===== config.mk =====
export PLATFORM = asap7
export DESIGN_NAME = vram_scheduler
export DESIGN_NICKNAME = d
export VERILOG_FILES = /design/src/rtl/vram_scheduler.sv
export SDC_FILE = /design/constraint.sdc
export NUM_CORES = 1
export LEC_CHECK = 0
export BUFFER_PORTS_ARGS = -buffer_cell BUFx2_ASAP7_75t_R
export CORE_AREA = 0.5 0.5 11.6 9.6
export CORNER = BC
export CTS_CLUSTER_SIZE = 16
export DETAILED_ROUTE_END_ITERATION = 8
export DIE_AREA = 0 0 12.1 10.1
export PLACE_DENSITY = 0.87
export SYNTH_ARGS = -nofsm -noshare
export SYNTH_HDL_FRONTEND = slang
export SYNTH_SLANG_ARGS = --single-unit

===== constraint.sdc =====
# times in ps, capacitances in fF
create_clock -name CLK -period 370 [get_ports CLK]
set_clock_uncertainty 15 [all_clocks]
set_input_delay 74 -clock CLK [delete_from_list [all_inputs] [get_ports CLK]]
set_output_delay 74 -clock CLK [all_outputs]
set_load 5 [all_outputs]

===== src/rtl/vram_scheduler.sv =====
// Double-buffered video RAM scheduler: display reads win each pixel slot,
// renderer writes fill the back bank, and banks swap at VS once a frame is done.
module vram_scheduler #(
    parameter int ADDR_W = 19,
    parameter int DATA_W = 8,
    parameter int NPIX   = 307200
) (
    input  logic              CLK,
    input  logic              RST,
    input  logic              PCK,
    input  logic              ENABLE_MEM,
    input  logic              VS,
    input  logic              REN_REQ,
    input  logic [ADDR_W-1:0] REN_ADDR,
    input  logic [DATA_W-1:0] REN_WDATA,
    output logic              REN_ACK,
    input  logic              REN_DONE,
    output logic              FRAME_START,
    output logic              MEM_EN,
    output logic              MEM_WE,
    output logic [ADDR_W:0]   MEM_ADDR,
    output logic [DATA_W-1:0] MEM_WDATA,
    input  logic [DATA_W-1:0] MEM_RDATA,
    output logic [DATA_W-1:0] PIX_DATA,
    output logic              PIX_VALID,
    output logic              DISP_BANK,
    output logic [7:0]        FRAME_DROP
);

    localparam logic [ADDR_W-1:0] LAST_PIX = ADDR_W'(NPIX - 1);

    typedef enum logic [1:0] {
        IDLE   = 2'd0,
        START  = 2'd1,
        RENDER = 2'd2,
        WAIT   = 2'd3
    } state_t;

    state_t              state_q;
    logic                pck_q, vs_q;
    logic                pck_rise, vs_rise;
    logic                rd_grant, wr_grant;
    logic [ADDR_W-1:0]   rd_addr_q, rd_addr_d;
    logic                mem_en_q, mem_we_q, ren_ack_q;
    logic [ADDR_W:0]     mem_addr_q;
    logic [DATA_W-1:0]   mem_wdata_q, pix_data_q;
    logic                rd_pend_q, pix_valid_q;
    logic                bank_q, fstart_q;
    logic [7:0]          drop_q;

    assign pck_rise = PCK & ~pck_q;
    assign vs_rise  = VS & ~vs_q;

    // A write is never granted while the previous ACK is visible, so a held
    // request cannot be written twice.
    assign rd_grant = pck_rise & ~ENABLE_MEM;
    assign wr_grant = ~rd_grant & REN_REQ & ~ren_ack_q;

    always_comb begin
        rd_addr_d = rd_addr_q;
        if (vs_rise)
            rd_addr_d = '0;
        else if (rd_grant)
            rd_addr_d = (rd_addr_q == LAST_PIX) ? '0 : rd_addr_q + 1'b1;
    end

    always_ff @(posedge CLK or posedge RST) begin
        if (RST) begin
            pck_q       <= 1'b0;
            vs_q        <= 1'b0;
            rd_addr_q   <= '0;
            mem_en_q    <= 1'b0;
            mem_we_q    <= 1'b0;
            ren_ack_q   <= 1'b0;
            mem_addr_q  <= '0;
            mem_wdata_q <= '0;
            rd_pend_q   <= 1'b0;
            pix_valid_q <= 1'b0;
            pix_data_q  <= '0;
        end else begin
            pck_q     <= PCK;
            vs_q      <= VS;
            rd_addr_q <= rd_addr_d;
            mem_en_q  <= rd_grant | wr_grant;
            mem_we_q  <= wr_grant;
            ren_ack_q <= wr_grant;
            if (rd_grant) begin
                mem_addr_q <= {bank_q, rd_addr_q};
            end else if (wr_grant) begin
                mem_addr_q  <= {~bank_q, REN_ADDR};
                mem_wdata_q <= REN_WDATA;
            end
            // RAM data is valid the cycle after the read access.
            rd_pend_q   <= mem_en_q & ~mem_we_q;
            pix_valid_q <= rd_pend_q;
            if (rd_pend_q)
                pix_data_q <= MEM_RDATA;
        end
    end

    always_ff @(posedge CLK or posedge RST) begin
        if (RST) begin
            state_q  <= IDLE;
            bank_q   <= 1'b0;
            fstart_q <= 1'b0;
            drop_q   <= '0;
        end else begin
            fstart_q <= 1'b0;
            case (state_q)
                IDLE: begin
                    if (vs_rise)
                        state_q <= START;
                end
                START: begin
                    fstart_q <= 1'b1;
                    state_q  <= RENDER;
                end
                RENDER: begin
                    if (REN_DONE && vs_rise) begin
                        bank_q  <= ~bank_q;
                        state_q <= START;
                    end else if (REN_DONE) begin
                        state_q <= WAIT;
                    end else if (vs_rise && drop_q != 8'hFF) begin
                        drop_q <= drop_q + 8'd1;
                    end
                end
                WAIT: begin
                    if (vs_rise) begin
                        bank_q  <= ~bank_q;
                        state_q <= START;
                    end
                end
                default: state_q <= IDLE;
            endcase
        end
    end

    assign REN_ACK     = ren_ack_q;
    assign FRAME_START = fstart_q;
    assign MEM_EN      = mem_en_q;
    assign MEM_WE      = mem_we_q;
    assign MEM_ADDR    = mem_addr_q;
    assign MEM_WDATA   = mem_wdata_q;
    assign PIX_DATA    = pix_data_q;
    assign PIX_VALID   = pix_valid_q;
    assign DISP_BANK   = bank_q;
    assign FRAME_DROP  = drop_q;

endmodule


===== asap7_excerpts/config.mk =====
# Excerpt of asap7/config.mk
# The design's config.mk overrides what is set with ?=.
export DONT_USE_CELLS          = *x1p*_ASAP7* *xp*_ASAP7*
export DONT_USE_CELLS          += SDF* ICG*
export MIN_ROUTING_LAYER       ?= M2
export MIN_CLK_ROUTING_LAYER   ?= M4
export MAX_ROUTING_LAYER       ?= M7

===== asap7_excerpts/tech.lef =====
# Excerpt of asap7/lef/asap7_tech_1x_201209.lef
LAYER M1
  TYPE ROUTING ;
  DIRECTION VERTICAL ;
  PITCH 0.036 ;
  WIDTH 0.018 ;
END M1
LAYER M2
  TYPE ROUTING ;
  DIRECTION HORIZONTAL ;
  WIDTH 0.018 ;
  PITCH 0.045 0.036 ;
END M2
LAYER M3
  TYPE ROUTING ;
  DIRECTION VERTICAL ;
  PITCH 0.036 ;
  WIDTH 0.018 ;
END M3
LAYER M4
  TYPE ROUTING ;
  DIRECTION HORIZONTAL ;
  PITCH 0.048 ;
  WIDTH 0.024 ;
END M4
LAYER M5
  TYPE ROUTING ;
  DIRECTION VERTICAL ;
  PITCH 0.048 ;
  WIDTH 0.024 ;
END M5
LAYER M6
  TYPE ROUTING ;
  DIRECTION HORIZONTAL ;
  PITCH 0.064 ;
  WIDTH 0.032 ;
END M6
LAYER M7
  TYPE ROUTING ;
  DIRECTION VERTICAL ;
  PITCH 0.064 ;
  WIDTH 0.032 ;
  TYPE ROUTING ;
  DIRECTION VERTICAL ;
END M7
# Excerpt of asap7/lef/asap7sc7p5t_28_R_1x_220121a.lef
SITE asap7sc7p5t
  CLASS CORE ;
  SIZE 0.054 BY 0.270 ;
END asap7sc7p5t

===== asap7_excerpts/setRC.tcl =====
# Excerpt of asap7/setRC.tcl
# kohm/um and fF/um, for estimates until the routed wires are extracted.
set_layer_rc -layer M2 -resistance 4.62311E-02 -capacitance 1.84542E-01
set_layer_rc -layer M3 -resistance 3.63251E-02 -capacitance 1.53955E-01
set_layer_rc -layer M4 -resistance 2.03083E-02 -capacitance 1.89434E-01
set_layer_rc -layer M5 -resistance 1.93005E-02 -capacitance 1.71593E-01
set_layer_rc -layer M6 -resistance 1.18619E-02 -capacitance 1.76146E-01
set_layer_rc -layer M7 -resistance 1.25311E-02 -capacitance 1.47030E-01
set_wire_rc -signal -resistance 3.23151E-02 -capacitance 1.73323E-01
set_wire_rc -clock -resistance 5.13971E-02 -capacitance 1.44549E-01

===== asap7_excerpts/cells.lib =====
/* Excerpt of the cell library that the flow read, with its values unchanged. Cells: for some kinds
   of gate, the type with the most instances after synthesis (run 1). Some cells of the worst setup
   path after layout (run 1) are included. Some of that path's arcs have their delay table, with
   only the index points near the path's slews and loads. The other tables are samples, cut to their
   first index points. Units and nominal conditions, the same in each file, are given once. Other
   cells, attributes and tables are omitted. */
/* asap7/lib/NLDM/asap7sc7p5t_INVBUF_RVT_FF_nldm_220122.lib.gz */
library (asap7sc7p5t_INVBUF_RVT_FF_nldm_211120) {
  delay_model : table_lookup;
  capacitive_load_unit (1,ff);
  leakage_power_unit : "1pW";
  time_unit : "1ps";
  voltage_unit : "1V";
  nom_temperature : 0;
  nom_voltage : 0.77;
  operating_conditions (PVT_0P77V_0C) {
    process : 1;
    temperature : 0;
    voltage : 0.77;
  }
  cell (INVx1_ASAP7_75t_R) {
    area : 0.04374;
    leakage_power () {
      value : 32.6162;
    }
    pin (Y) {
      direction : output;
      function : "!A";
    }
    pin (A) {
      direction : input;
      capacitance : 0.683716;
    }
  }
}
/* asap7/lib/NLDM/asap7sc7p5t_SIMPLE_RVT_FF_nldm_211120.lib.gz */
library (asap7sc7p5t_SIMPLE_RVT_FF_nldm_250407) {
  lu_table_template (delay_template_7x7) {
    variable_1 : input_net_transition;
    variable_2 : total_output_net_capacitance;
  }
  cell (AND2x4_ASAP7_75t_R) {
    area : 0.1458;
    pin (Y) {
      direction : output;
      function : "(A * B)";
      timing () {
        related_pin : "B";
        timing_sense : positive_unate;
        timing_type : combinational;
        cell_rise (delay_template_7x7) {
          index_1 ("5, 10");
          index_2 ("2.88, 5.76, 11.52");
          values ( \
            "14.0492, 16.5452, 20.8609", \
            "15.5063, 17.9984, 22.314" \
          );
        }
      }
    }
    pin (A) {
      direction : input;
      capacitance : 1.12829;
    }
    pin (B) {
      direction : input;
      capacitance : 1.0873;
    }
  }
  cell (NAND2x1_ASAP7_75t_R) {
    area : 0.08748;
    cell_leakage_power : 73.0228;
    leakage_power () {
      value : 73.0228;
    }
    pin (Y) {
      direction : output;
      function : "(!A) + (!B)";
    }
    pin (A) {
      direction : input;
      capacitance : 1.07898;
    }
    pin (B) {
      direction : input;
      capacitance : 1.08055;
    }
  }
  cell (OR4x1_ASAP7_75t_R) {
    area : 0.10206;
    pin (Y) {
      direction : output;
      function : "(A) + (B) + (C) + (D)";
      timing () {
        related_pin : "A";
        timing_sense : positive_unate;
        timing_type : combinational;
        cell_fall (delay_template_7x7) {
          index_1 ("40, 80");
          index_2 ("2.88, 5.76, 11.52");
          values ( \
            "38.0753, 46.0905, 60.2347", \
            "45.3613, 53.4889, 67.9403" \
          );
        }
      }
      timing () {
        related_pin : "D";
        timing_sense : positive_unate;
        timing_type : combinational;
        cell_fall (delay_template_7x7) {
          index_1 ("10, 20, 40, 80");
          index_2 ("1.44, 2.88, 5.76, 11.52");
          values ( \
            "29.148, 33.85, 41.7729, 55.8902", \
            "30.6621, 35.3639, 43.2724, 57.4055", \
            "33.0999, 37.8695, 45.8455, 59.9948", \
            "36.5843, 41.473, 49.6212, 63.9987" \
          );
        }
      }
    }
    pin (A) {
      direction : input;
      capacitance : 0.65693;
    }
    pin (B) {
      direction : input;
      capacitance : 0.613645;
    }
    pin (C) {
      direction : input;
      capacitance : 0.612334;
    }
    pin (D) {
      direction : input;
      capacitance : 0.630443;
    }
  }
  cell (XOR2x2_ASAP7_75t_R) {
    area : 0.16038;
    pin (Y) {
      direction : output;
      function : "(A * !B) + (!A * B)";
      timing () {
        related_pin : "B";
        timing_sense : non_unate;
        timing_type : combinational;
        cell_rise (delay_template_7x7) {
          index_1 ("10, 20");
          index_2 ("1.44, 2.88, 5.76");
          values ( \
            "25.3921, 28.0178, 32.4869", \
            "28.3523, 30.9757, 35.4471" \
          );
        }
      }
    }
    pin (A) {
      direction : input;
      capacitance : 0.995826;
    }
    pin (B) {
      direction : input;
      capacitance : 1.08174;
    }
  }
}
/* asap7/lib/NLDM/asap7sc7p5t_SEQ_RVT_FF_nldm_220123.lib */
library (asap7sc7p5t_SEQ_RVT_FF_nldm_220123) {
  lu_table_template (delay_template_7x7) {
    variable_1 : input_net_transition;
    variable_2 : total_output_net_capacitance;
  }
  power_lut_template (passive_power_template_7x1) {
    variable_1 : input_transition_time;
  }
  cell (DFFASRHQNx1_ASAP7_75t_R) {
    area : 0.37908;
    leakage_power () {
      value : 190.671;
    }
    pin (QN) {
      direction : output;
      function : "IQN";
      timing () {
        related_pin : "CLK";
        timing_sense : non_unate;
        timing_type : rising_edge;
        cell_fall (delay_template_7x7) {
          index_1 ("10, 20");
          index_2 ("5.76, 11.52, 23.04");
          values ( \
            "57.9249, 73.4601, 101.169", \
            "60.73, 76.2625, 103.966" \
          );
        }
      }
    }
    pin (CLK) {
      direction : input;
      capacitance : 0.503152;
      internal_power () {
        when : "(!D * !RESETN * !SETN * !QN)";
        rise_power (passive_power_template_7x1) {
          index_1 ("5, 10");
          values ( \
            "0.3345, 0.32966" \
          );
        }
      }
    }
    pin (D) {
      direction : input;
      capacitance : 0.623429;
    }
    pin (RESETN) {
      direction : input;
      capacitance : 0.802909;
    }
    pin (SETN) {
      direction : input;
      capacitance : 1.16446;
    }
    ff (IQN,IQNN) {
      clear : "!SETN";
      clocked_on : "CLK";
      next_state : "!D";
      preset : "!RESETN";
    }
  }
}

# Word-level counts from Yosys, hierarchy flattened
# Index checks and enable logic that the tools add are counted.
[totals] ram_bits=0 out_inout_bits=50 latchBits=0 n_memories=0 elab_cells=64 inputBits=42 mem_bits_ro=0 ff_bits=73
[classes] n_div=0 eq_ne=9 shifts=0 n_bitwise=15 muxes=13 order_cmp=0 n_reduce_logical=11 mul=0 add_sub_neg=2
[ops] op="$mux 19" n=3
[ops] op="$mux 20" n=2
[ops] op="$add 19x1->19 const B" n=1
[ops] op="$eq 19x19->1 const B" n=1
[ops] op="$add 8x1->8 const B" n=1
[ops] op="$ne 8x8->1 const B" n=1
[ops] op="$not 1->1" n=8
[ops] op="$and 1x1->1" n=6
[ops] op="$mux 2" n=3
[ops] op="$pmux 2 s3" n=1
[ops] op="$reduce_bool 2->1" n=3
[ops] op="$eq 2x2->1 const B" n=2
[ops] op="$ne 2x2->1 const B" n=2
[ops] op="$reduce_and 2->1" n=2
[ops] op="$reduce_and 4->1" n=1
[ops] op="$mux 1" n=3
[ops] op="$ne 3x3->1 const B" n=1
[ops] op="$reduce_and 3->1" n=1
[ops] op="$eq 2x1->1 const B" n=1
[ops] op="$logic_and 1x1->1" n=2
[ops] op="$logic_not 2->1" n=1
[ops] op="$ne 2x1->1 const B" n=1
[ops] op="$pmux 1 s2" n=1
[ops] op="$reduce_or 2->1" n=1
[ops] op="$or 1x1->1" n=1

# Logic depth before layout (Yosys ltp)
# Gate-level depths: netlist (run 1).
[logic_depth] depth_word=8 mapped_depth=7 ltp_nobuf=5

# Least setup slack after synthesis (run 1)
# OpenSTA, ideal clock, no wires.
[synth_timing] path_kind="input port to flip-flop" from="input port VS" to="register drop_q[6] (netlist: FRAME_DROP[6])" arrival_ps=204.3 setup_time_ps=14.7 setup_slack_ps=136.0 path_stages=5 cell_sequence="NAND2x1 OR4x1 OR3x1 OR4x1 XNOR2x2"
[synth_between] elab_chain_len=4
[synth_lines] item="start, declared" line="12" text="input logic VS,"
[synth_lines] item="$and 1x1->1 (*)" line="52" text="assign vs_rise = VS & ~vs_q;"
[synth_lines] item="$logic_and 1x1->1" line="119" text="if (REN_DONE && vs_rise) begin"
[synth_lines] item="$not 1->1 (no line)"
[synth_lines] item="$reduce_and 4->1 (no line) (*)"
[synth_lines] item="end signal, assigned" line="125" text="drop_q <= drop_q + 8'd1;"
[synth_lines] item="end, declared" line="49" text="logic [7:0] drop_q;"
# Every way passes the cells marked *; elsewhere a longest branch is shown, timed or not.
# A chain may end at the register's enable or synchronous reset.

# Worst setup path in the final report (run 1)
[layout_timing] from="register rd_addr_q[0]" to="register rd_addr_q[7]"
[layout_between] elab_chain_len=4
[layout_lines] item="start, declared" line="43" text="logic [ADDR_W-1:0] rd_addr_q, rd_addr_d;"
[layout_lines] item="start signal, assigned" line="83" text="rd_addr_q <= rd_addr_d;"
[layout_lines] item="$add 19x1->19 or $eq 19x19->1 (tied branches)" line="64" text="rd_addr_d = (rd_addr_q == LAST_PIX) ? '0 : rd_addr_q + 1'b1;"
[layout_lines] item="$mux 19 (*)" line="64"
[layout_lines] item="$mux 19 (*)" line="63" text="else if (rd_grant)"
[layout_lines] item="$mux 19 (*)" line="61" text="if (vs_rise)"
# Every way passes the cells marked *; elsewhere a longest branch is shown, timed or not. The select of a mux whose other input is x is not followed.

# Cells and area after synthesis (run 1), for the excerpt's cell types
[synth_cell_usage] cell="DFFASRHQNx1" n=73 area_um2=27.673
[synth_cell_usage] cell="INVx1" n=68 area_um2=2.974
[synth_cell_usage] cell="NAND2x1" n=28 area_um2=2.449
[synth_cell_usage] cell="OR4x1" n=12 area_um2=1.225
[synth_cell_usage] cell="XOR2x2" n=5 area_um2=0.802
[synth_cell_usage] cell="AND2x4" n=2 area_um2=0.292
[synth_cell_usage] cell="types not in the excerpt (22)" n=173 area_um2=17.379
[synth_cell_usage] cell="total" n=361 area_um2=52.794

# Slew, load and delay along the final worst setup path (run 1)
# With extracted wires. A load is pins plus wire; the timer also models wire resistance, so a delay can differ from the table's value at that load.
[layout_launch] path_kind="flip-flop to flip-flop" launch_clk_at_ps=46.0
[layout_path_arcs] cell="DFFASRHQNx1" pins="CLK -> QN" edges="rise -> fall" wire_delay_in_ps=0.0 in_slew_ps=17.8 output_load_fF=6.97 arc_delay_ps=62.8 out_arrival_ps=108.9
[layout_path_arcs] cell="OR4x1" pins="A -> Y" edges="fall -> fall" wire_delay_in_ps=1.1 in_slew_ps=48.4 output_load_fF=3.53 arc_delay_ps=41.2 out_arrival_ps=151.1
[layout_path_arcs] cell="OR4x1" pins="D -> Y" edges="fall -> fall" wire_delay_in_ps=0.6 in_slew_ps=25.5 output_load_fF=8.16 arc_delay_ps=48.9 out_arrival_ps=200.7
[layout_path_arcs] cell="OR4x1" pins="D -> Y" edges="fall -> fall" wire_delay_in_ps=1.7 in_slew_ps=49.4 output_load_fF=1.82 arc_delay_ps=35.1 out_arrival_ps=237.5
[layout_path_arcs] cell="XOR2x2" pins="B -> Y" edges="fall -> rise" wire_delay_in_ps=0.1 in_slew_ps=16.6 output_load_fF=1.18 arc_delay_ps=26.8 out_arrival_ps=264.4
[layout_path_arcs] cell="AND2x4" pins="B -> Y" edges="rise -> rise" wire_delay_in_ps=0.1 in_slew_ps=8.3 output_load_fF=0.74 arc_delay_ps=13.2 out_arrival_ps=277.7
[layout_capture] arrival_ps=277.8 required_ps=389.1 setup_slack_ps=111.3

==> results of run 1 <==
==> worst max-delay path by stage <==
stage	endpoint	slack, ps	depth (start not counted)
final	rd_addr_q[7]	111	5
after detailed placement	rd_addr_q[3]	101	7
after CTS	rd_addr_q[7]	113	5
after global routing	rd_addr_q[7]	107	5
after floorplan	FRAME_DROP[6]	136	5
after global placement	rd_addr_q[3]	103	7
==> metal layers <==
layer | part of all wire | vias to the layer above | track usage
M4 | 0.11 | 57 | 0.0282
M3 | 0.50 | 258 | 0.201
M7 | 0 | - | 0
M6 | 0 | 0 | 0
M2 | 0.35 | 2044 | 0.212
M5 | 0.038 | 0 | 0.0359
M1 | - | 1416 | -
==> metrics by stage <==
stage,cells,utilization,worst slack [ps]
finish,590,0.660,111
global route,590,0.660,107
global placement,574,0.645,103
CTS,590,0.660,113
floorplan,433,-,136
detailed placement,574,0.645,101
==> sequential cells by signal (all words and copies together) (netlist names) <==
name / flops
DISP_BANK: 1
FRAME_DROP: 8
FRAME_START: 1
MEM_ADDR: 20
MEM_EN: 1
MEM_WDATA: 8
PIX_DATA: 8
PIX_VALID: 1
REN_ACK: 1
pck_q: 1
rd_addr_q: 19
rd_pend_q: 1
state_q: 2
vs_q: 1
==> cell type report <==
cell class | instances | area (µm²) | area share
Tie cell | 73 | 3.19 | 0.0493
Timing Repair Buffer | 97 | 7.16 | 0.110
Clock inverter | 6 | 0.496 | 0.00765
Sequential cell | 73 | 27.7 | 0.427
Multi-Input combinational cell | 197 | 20.4 | 0.315
Tap cell | 66 | 1.92 | 0.0297
Inverter | 68 | 2.99 | 0.0461
Clock buffer | 10 | 0.991 | 0.0153
==> power by group <==
group / internal (W) / leakage (nW) / switching, W
Clock: 0.0000714 / 1.09 / 0.000110
Sequential: 0.000297 / 8.29 / 0.0000366
Combinational: 0.000119 / 19.6 / 0.000162
Total: 0.000488 / 29.0 / 0.000309
==> cells by family (layout without fill, tap and decap cells) <==
| kind of cell | after synthesis | in the layout |
|---|---|---|
| DFF | 73 | 73 |
| buffers and inverters | 90 | 181 |
| xor gates and xnor gates | 12 | 12 |
| and+or+nand+nor | 101 | 101 |
| other | 1 | 73 |
| AOI/OAI and AO/OA | 84 | 84 |
==> worst register-to-register path: stages (launching register included) <==
cell and delay [ps]:
DFFASRHQNx1 63, OR4x1 42, OR4x1 50, OR4x1 37, XOR2x2 27, AND2x4 13
==> placed cells by master, fill, tap and decap left out, drive strengths merged <==
cell,n
OA31,1
AO21,22
TIEHI,73
OR5,4
XOR2,5
OR3,17
DFFASRHQN,73
AND2,20
NOR2,4
OR4,13
XNOR2,7
OA211,21
AO32,1
AOI21,19
BUF,107
OA222,1
INV,74
OR2,2
AND3,12
OA21,11
AND4,1
OAI21,8
NAND2,28
==> run metrics, run 1 <==
sequential area share after synthesis=0.524; Hold Path Class=in2reg; critical path class=reg2reg; gpl congestion=approximately 0.55; worst r2r dst=rd_addr_q[7]; H-tree Lvls=3; Residual DRC=0; power density cells=12300 nW/µm²; main combinational cell family by area after synthesis=simple AND/OR/NAND/NOR gates; crit-path cells=OR4x1 > OR4x1 > OR4x1 > XOR2x2 > AND2x4; worst path bufs/invs=0; Leakage Power=29.0 nW; Post-synth ARST share=1.00; CP max FO=8; clock sink count=73; Worst Max-Slew Pin Slew=118 ps; Remaining Overflow, GRT=0; Synth Cell Area=between 50 and 60 µm²; worst hold slack=11.1 ps; vias in the first global route=3579; max frequency=~3.9 GHz; die area=122 µm²; Area Growth Syn to Fin=22.8%; Synth Flop Type=DFFASRHQNx1; first-pass GRT wire length=around 1.5 mm; area of placed instances=63.3 µm²; Final Setup Violations=0; Die Span Y=between 10 and 15 µm; Die X=12.1 µm; Total Power=between 0.0007 and 0.0008 W; Netlist cell types=28; Top Family by Delay on Critical Path=simple AND/OR/NAND/NOR gates; Core Area=98.2 µm²; Root Buffer=BUFx4; RSZ-0062 raised after global routing=no; Max Slew Vio Count=0; post-synthesis adder-cell area fraction=0; Wirelength per Cell=between 1.5 and 2 µm; row cnt=33; WHS Endpoint=pck_q; final setup TNS=0 ps; hold depth=1; TritonCTS clock tree=built; Crit. End Element=flip-flop; most used cell, CP=OR4x1; status=complete, no violations; insertion delay to the later sink of the worst-skew pair=between 40 and 50 ps; Worst-path clk slew=approximately 18 ps; largest cells by area after synthesis=DFFASRHQNx1 (52%), INVx1 (5.6%), NAND2x1 (4.6%); list of most frequent post-synthesis cells=DFFASRHQNx1 (73), INVx1 (68), NAND2x1 (28); reg2reg setup slack=between 100 and 150 ps; Worst path slowest cell=DFFASRHQNx1; Seq cells post-synth=73; Pre-antenna DRT Iters=4; Setup Buffers After CTS=0; Clock Tree Buf Depth=2; fin crit period=259 ps; GR Util All Layers=0.0971; XOR/XNOR share of the synthesized area=0.0370; Slew HR=0.630; Mapped Cells=about 360; syn_area_per_cell=0.146 µm²; via count=approximately 3800; post-route antenna net violation count=0; routed wl M4=104 µm; M3 wire len=about 470 µm; CTS Hold Buffers Added=0; dominant cell by count in the synthesized netlist=DFFASRHQNx1; post-synth top area share=0.524; pin count of the biggest net entering global routing=between 50 and 60; Crit. Startpoint=rd_addr_q[0]; hold_sp=PCK; Compound-Gate Fraction of Synth Area=0.173; Boundary Pins=92; post-DP HPWL=691 µm; Arr. time, crit path=roughly 280 ps; startpoint class of the critical path=flip-flop; Critical Path RT=about 390 ps; Layout fillers=~520; YS warnings=1; period utilization=0.699; final hold vios=0; max-cap viol count=0; R2R depth=5; nets@finish=approximately 560; Iteration-0 DRC Markers=between 100 and 150; WL M2=322 µm; max incr delay on CP=63 ps; reg2reg start=rd_addr_q[0]; layout cell share with drive strength beyond 1=0.345; Max VDD drop=about 0.0046 V; Initial Utilization=0.538; Port Buf Inserts=a little over 90; final instance area=~65 µm²; routed vias/inst=6.40; total wire length=around 930 µm; post-synthesis simple-gate area fraction=0.176; Post-CTS Resized=0; n_diodes=0; Synth area leader=DFFASRHQNx1; Inserted Clock Buffers=9
Note: power is estimated with default switching activity, not from simulation.
==> inputs of run 2 (changes only) <==
ABC_AREA = 1   (was not set)
CORE_AREA = 0.5 0.5 12 10   (was 0.5 0.5 11.6 9.6)
DIE_AREA = 0 0 12.5 10.5   (was 0 0 12.1 10.1)
clock period = 240 ps   (was 370 ps; I/O delays follow)
==> run 2 against run 1 <==
Against the previous run: global-route usage is 0.40 points higher; area after synthesis increased by 8.1%; critical path depth shrank 3; die area rose by 7.4%; core utilization is 0.87 points higher; wire length grew 9.8%; combinational power rose by 74%; final area up 12%; flip-flop and latch count stayed put; cell count grew 13%; count of clock-buffer cells in the layout increased by 1; critical endpoint is now FRAME_DROP[4]; largest cell class unchanged; highest routed layer unchanged.
==> run metrics, run 2 <==
Hold Path Class=in2async; Max Slew Vio Count=0; Leakage Power=around 33 nW; H-tree Lvls=3; Mapped Cells=around 400; M3 wire len=between 500 and 600 µm; power density cells=between 15000 and 20000 nW/µm²; GR Util All Layers=0.101; Port Buf Inserts=91; Residual DRC=0; Pre-antenna DRT Iters=4; Slew HR=0.667; first-pass GRT wire length=1.69 mm; Final WS setup=roughly 31 ps; row cnt=35; syn_area_per_cell=roughly 0.15 µm²; Worst-path clk slew=~19 ps; layout cell share with drive strength beyond 1=0.349; CTS Hold Buffers Added=36; number of flip-flops in the largest register=20; Critical Path RT=about 180 ps; startpoint class of the critical path=flip-flop; Total Power=~0.0013 W; Core Area=about 110 µm²; Setup Buffers After CTS=0; most frequent cells in the layout=BUFx2 (128), DFFASRHQNx1 (73), TIEHIx1 (73); Seq cells post-synth=73; routed wl M4=roughly 90 µm; YS warnings=1; Switch Pwr=0.000524 W; Setup WS pre-CTS=around 27 ps; routed vias/inst=approximately 5.9; nets@finish=roughly 640; Sw Share=0.401; dominant cell by count in the synthesized netlist=DFFASRHQNx1; vias in the first global route=3872; Clock Tree Buf Depth=2; commonest non-fill, non-tap cell in the layout=BUFx2; post-synth top area share=0.485; max frequency=4.79 GHz; Initial Utilization=0.527; Final Setup Violations=0; largest cells by area after synthesis=DFFASRHQNx1 (48%), NOR2x1 (7.5%), OAI21x1 (5.7%); gpl congestion=approximately 0.54; Max VDD drop=around 0.0053 V; RSZ-0062 raised after global routing=no; via count=between 3000 and 4000; Netlist cell types=36; final setup TNS=0 ps; part of the power in combinational logic=0.374; fin crit period=around 210 ps; Clk pwr share=0.237; Worst Max-Slew Pin Slew=between 100 and 150 ps; critical path class=reg2out; die area=roughly 130 µm²; Synth Flop Type=DFFASRHQNx1; Synth Cell Area=approximately 57 µm²; post-route antenna net violation count=0; Iteration-0 DRC Markers=62; Die Span Y=about 11 µm; Inserted Clock Buffers=9; Area Growth Syn to Fin=26.9%; insertion delay to the later sink of the worst-skew pair=approximately 47 ps; final hold vios=0; Arr. time, crit path=approximately 150 ps; Die X=between 10 and 15 µm; sequential power share=0.389; n_diodes=0; clock sink count=between 70 and 80; CP max FO=5; WL M2=around 370 µm; pin count of the biggest net entering global routing=32; Post-CTS Resized=0; Boundary Pins=~90; list of most frequent post-synthesis cells=DFFASRHQNx1 (73), INVx1 (64), NOR2x1 (49); Remaining Overflow, GRT=0; internal power=approximately 0.00078 W; Wirelength per Cell=between 1.5 and 2 µm; Post-synth ARST share=1.00; post-DP HPWL=a little under 800 µm; Final Util=0.669; Crit. End Element=output port; total wire length=just over 1 mm; worst hold slack=between 3 and 4 ps; Synth area leader=DFFASRHQNx1; TritonCTS clock tree=built; status=complete, no violations; Root Buffer=BUFx4; sequential area share after synthesis=0.485; max-cap viol count=0; period utilization=0.871
## run 2: cell count changes in the layout (fill, tap and decap cells not counted), moves of 6 or more
cell,delta
INVx2,+6
NOR2x1,+45
AO21x1,+8
OR3x1,-15
OAI21x1,+20
BUFx2,+36
OA211x2,-20
NAND2x2,+7
NOR2x2,+9
OA21x2,-8
OR4x1,-11
## run 2: worst paths after layout
check,from,endpoint,slack (ps),cells past startpoint
max,FRAME_DROP[4],FRAME_DROP[4],31,2
min,RST,FRAME_DROP[5],3,2
max reg2reg,rd_addr_q[2],rd_addr_q[18],33,7
min reg2reg,MEM_ADDR[15],MEM_ADDR[15],24,1
max in group asynchronous,RST,rd_addr_q[8],143,3
min in group CLK,MEM_RDATA[5],PIX_DATA[5],8,3
## run 2: kinds of logic (layout without fill, tap and decap cells)
kind of cell	count (synthesis)	in the layout	synth area share
buf+inv	87	223	0.0869
simple gates	132	132	0.236
flops	73	73	0.485
other cells	1	73	0.000766
xor+xnor	9	9	0.0258
compound gates	88	88	0.166
## run 2: area by class of cell
class / instances / area (µm²)
well taps: 70 / 2.04
multi-input cells: 229 / 24.4
inverters: 72 / 3.34
fillers: 526 / 35.8
repair buffers: 135 / 10.1
flip-flops and latches: 73 / 27.7
clock buffers: 11 / 1.22
clock inverters: 5 / 0.452
tie cells: 73 / 3.19
## run 2: power by group through the flow
| stage | logic [W] | clock network, W | registers [W] |
|---|---|---|---|
| floorplan | 0.000369 | 0 | 0.000513 |
| global placement | 0.000469 | 0 | 0.000516 |
| detailed placement | 0.000475 | 0 | 0.000519 |
| CTS | 0.000489 | 0.000312 | 0.000509 |
| global route | 0.000508 | 0.000325 | 0.000514 |
| finish | 0.000489 | 0.000309 | 0.000509 |
## run 2: metrics by stage
| step | instances | cell area [µm²] |
|---|---|---|
| final | 668 | 72.4 |
| after global routing | 668 | 72.4 |
| after CTS | 668 | 72.4 |
| after detailed placement | 616 | 68.1 |
| after global placement | 616 | 68.1 |
| after floorplan | 462 | 60.2 |
## run 2: worst max-delay path, cell delays in order, from the launching register on
cell and delay (ps):
DFFASRHQNx1 60, INVx1 16, BUFx2 22
## run 2: metal layers
| metal | track usage | share of wire | up-vias |
|---|---|---|---|
| M1 | - | - | 1532 |
| M2 | 0.225 | 0.36 | 2136 |
| M3 | 0.214 | 0.51 | 242 |
| M4 | 0.0268 | 0.088 | 59 |
| M5 | 0.0292 | 0.038 | 0 |
| M6 | 0 | 0 | 0 |
| M7 | 0 | 0 | - |
==> inputs of run 3 (changes only) <==
CORE_AREA = 0.5 0.5 12.6 10.4   (was 0.5 0.5 12 10)
DIE_AREA = 0 0 13.1 10.9   (was 0 0 12.5 10.5)
PLACE_DENSITY = 0.81   (was 0.87)
==> run 3 against run 2 <==
Against the previous run: core utilization shrank 4.5 points; combinational power about the same; first-iteration DRC count increased by 37%; via count decreased by 0.45%; flip-flop and latch count unchanged.
==> run metrics, run 3 (synthesis gave the netlist of run 2 again) <==
status=complete, no violations; commonest non-fill, non-tap cell in the layout=BUFx2; Slew HR=0.671; Critical Path RT=about 260 ps; Core Area=around 120 µm²; Wirelength per Cell=1.57 µm; Pre-antenna DRT Iters=4; Crit. End Element=flip-flop; Worst Max-Slew Pin Slew=roughly 110 ps; routed vias/inst=5.88; Leakage Power=between 30 and 40 nW; nets@finish=637; Clock Tree Buf Depth=2; final instance area=about 73 µm²; fin crit period=between 200 and 250 ps; most frequent cells in the layout=BUFx2 (128), DFFASRHQNx1 (73), TIEHIx1 (73); Root Buffer=BUFx4; power density cells=around 19000 nW/µm²; row cnt=36; Area Growth Syn to Fin=28.1%; Residual DRC=0; via count=approximately 4000; Boundary Pins=92; Crit. Startpoint=rd_addr_q[2]; n_diodes=0; pin count of the biggest net entering global routing=between 40 and 50; worst r2r dst=rd_addr_q[18]; area of placed instances=a little under 70 µm²; vias in the first global route=approximately 3900; Hold Path Class=in2reg; insertion delay to the later sink of the worst-skew pair=48 ps; internal power=roughly 0.00086 W; Remaining Overflow, GRT=0; Die Span Y=10.9 µm; Max Slew Vio Count=0; crit path to=rd_addr_q[18]; sequential power share=0.369; critical path class=reg2reg; post-DP HPWL=about 790 µm; final setup TNS=0 ps; Layout fillers=a little under 600; Iteration-0 DRC Markers=85; Initial Utilization=0.488; Arr. time, crit path=about 230 ps; worst hold slack=8.15 ps; TritonCTS clock tree=built; reg2reg start=rd_addr_q[2]; Die X=approximately 13 µm; Worst-path clk slew=17 ps; die area=about 140 µm²; startpoint class of the critical path=flip-flop; max-cap viol count=0; GR Util All Layers=0.0979; R2R depth=7; gpl congestion=0.583; Port Buf Inserts=a little over 90; H-tree Lvls=3; total wire length=roughly 1.1 mm; clock sink count=73; CP max FO=6; Clk pwr share=0.275; post-route antenna net violation count=0; period utilization=0.869; Sw Share=0.374; Max VDD drop=between 0.006 and 0.007 V; part of the power in combinational logic=0.356; layout cell share with drive strength beyond 1=0.352; Final Setup Violations=0; Setup Buffers After CTS=0; number of flip-flops in the largest register=20; Switch Pwr=between 0.0005 and 0.0006 W; max frequency=about 4.8 GHz; RSZ-0062 raised after global routing=no; final hold vios=0; reg2reg setup slack=31 ps; first-pass GRT wire length=between 1.5 and 2 mm; Inserted Clock Buffers=9; Final Util=0.624
run 3: cell count changes in the layout (fill, tap and decap cells not counted), sizes merged:
cell  delta
BUF      +5
INV      -3
run 3: cell type report:
cell class	count	area (µm²)	area share
clock inverters	2	0.175	0.00239
multi-input cells	229	24.4	0.334
tie cells	73	3.19	0.0437
well taps	72	2.10	0.0287
flip-flops and latches	73	27.7	0.379
repair buffers	137	10.2	0.140
clock buffers	14	1.97	0.0269
inverters	72	3.34	0.0457
run 3: power groups by stage:
stage	Sequential (W)	Combinational (W)	Clock (W)
after floorplan	0.000513	0.000369	0
after global placement	0.000516	0.000470	0
after detailed placement	0.000518	0.000477	0
after CTS	0.000508	0.000491	0.000383
after global routing	0.000513	0.000512	0.000398
final	0.000508	0.000490	0.000379
run 3: per-layer routing:
layer / wire length [µm] / up-vias / GRT usage / share of wire
M1: - / 1538 / - / -
M7: 0 / - / 0 / 0
M3: 532 / 213 / 0.192 / 0.50
M6: 0 / 0 / 0 / 0
M2: 392 / 2146 / 0.224 / 0.37
M5: 36 / 0 / 0.0317 / 0.034
M4: 96 / 54 / 0.0354 / 0.091
run 3: repair_timing:
item | CTS | global route
setup endpoints to repair | 0 | 0
resized for setup | 0 | 0
hold buffers | 36 | 1
hold endpoints to repair | 34 | 8
run 3: worst min-delay path by stage:
stage	cells after the start	startpoint	slack [ps]	endpoint
3_5_place_dp	1	MEM_ADDR[15]	24	MEM_ADDR[15]
3_3_place_gp	1	MEM_ADDR[15]	23	MEM_ADDR[15]
6_report	3	REN_WDATA[4]	8	MEM_WDATA[4]
4_1_cts	3	RST	0.04	PIX_DATA[4]
5_1_grt	3	MEM_RDATA[3]	5	PIX_DATA[3]
2_1_floorplan	1	MEM_ADDR[15]	22	MEM_ADDR[15]
run 3: critical path, cell delays in order, from the launching register on:
cell and delay [ps]:
DFFASRHQNx1 59, NOR2x2 18, NAND2x2 20, NOR2x2 25
NAND2x2 15, NOR2x1 12, XOR2x2 23, NOR2x2 7
run 3: per-stage QoR:
stage	power (W)	cells	worst slack, ps
after floorplan	0.000882	462	46.0
after global placement	0.000986	619	33.6
after detailed placement	0.000995	619	29.5
after CTS	0.00138	671	31.6
after global routing	0.00142	672	24.4
final	0.00138	672	31.4
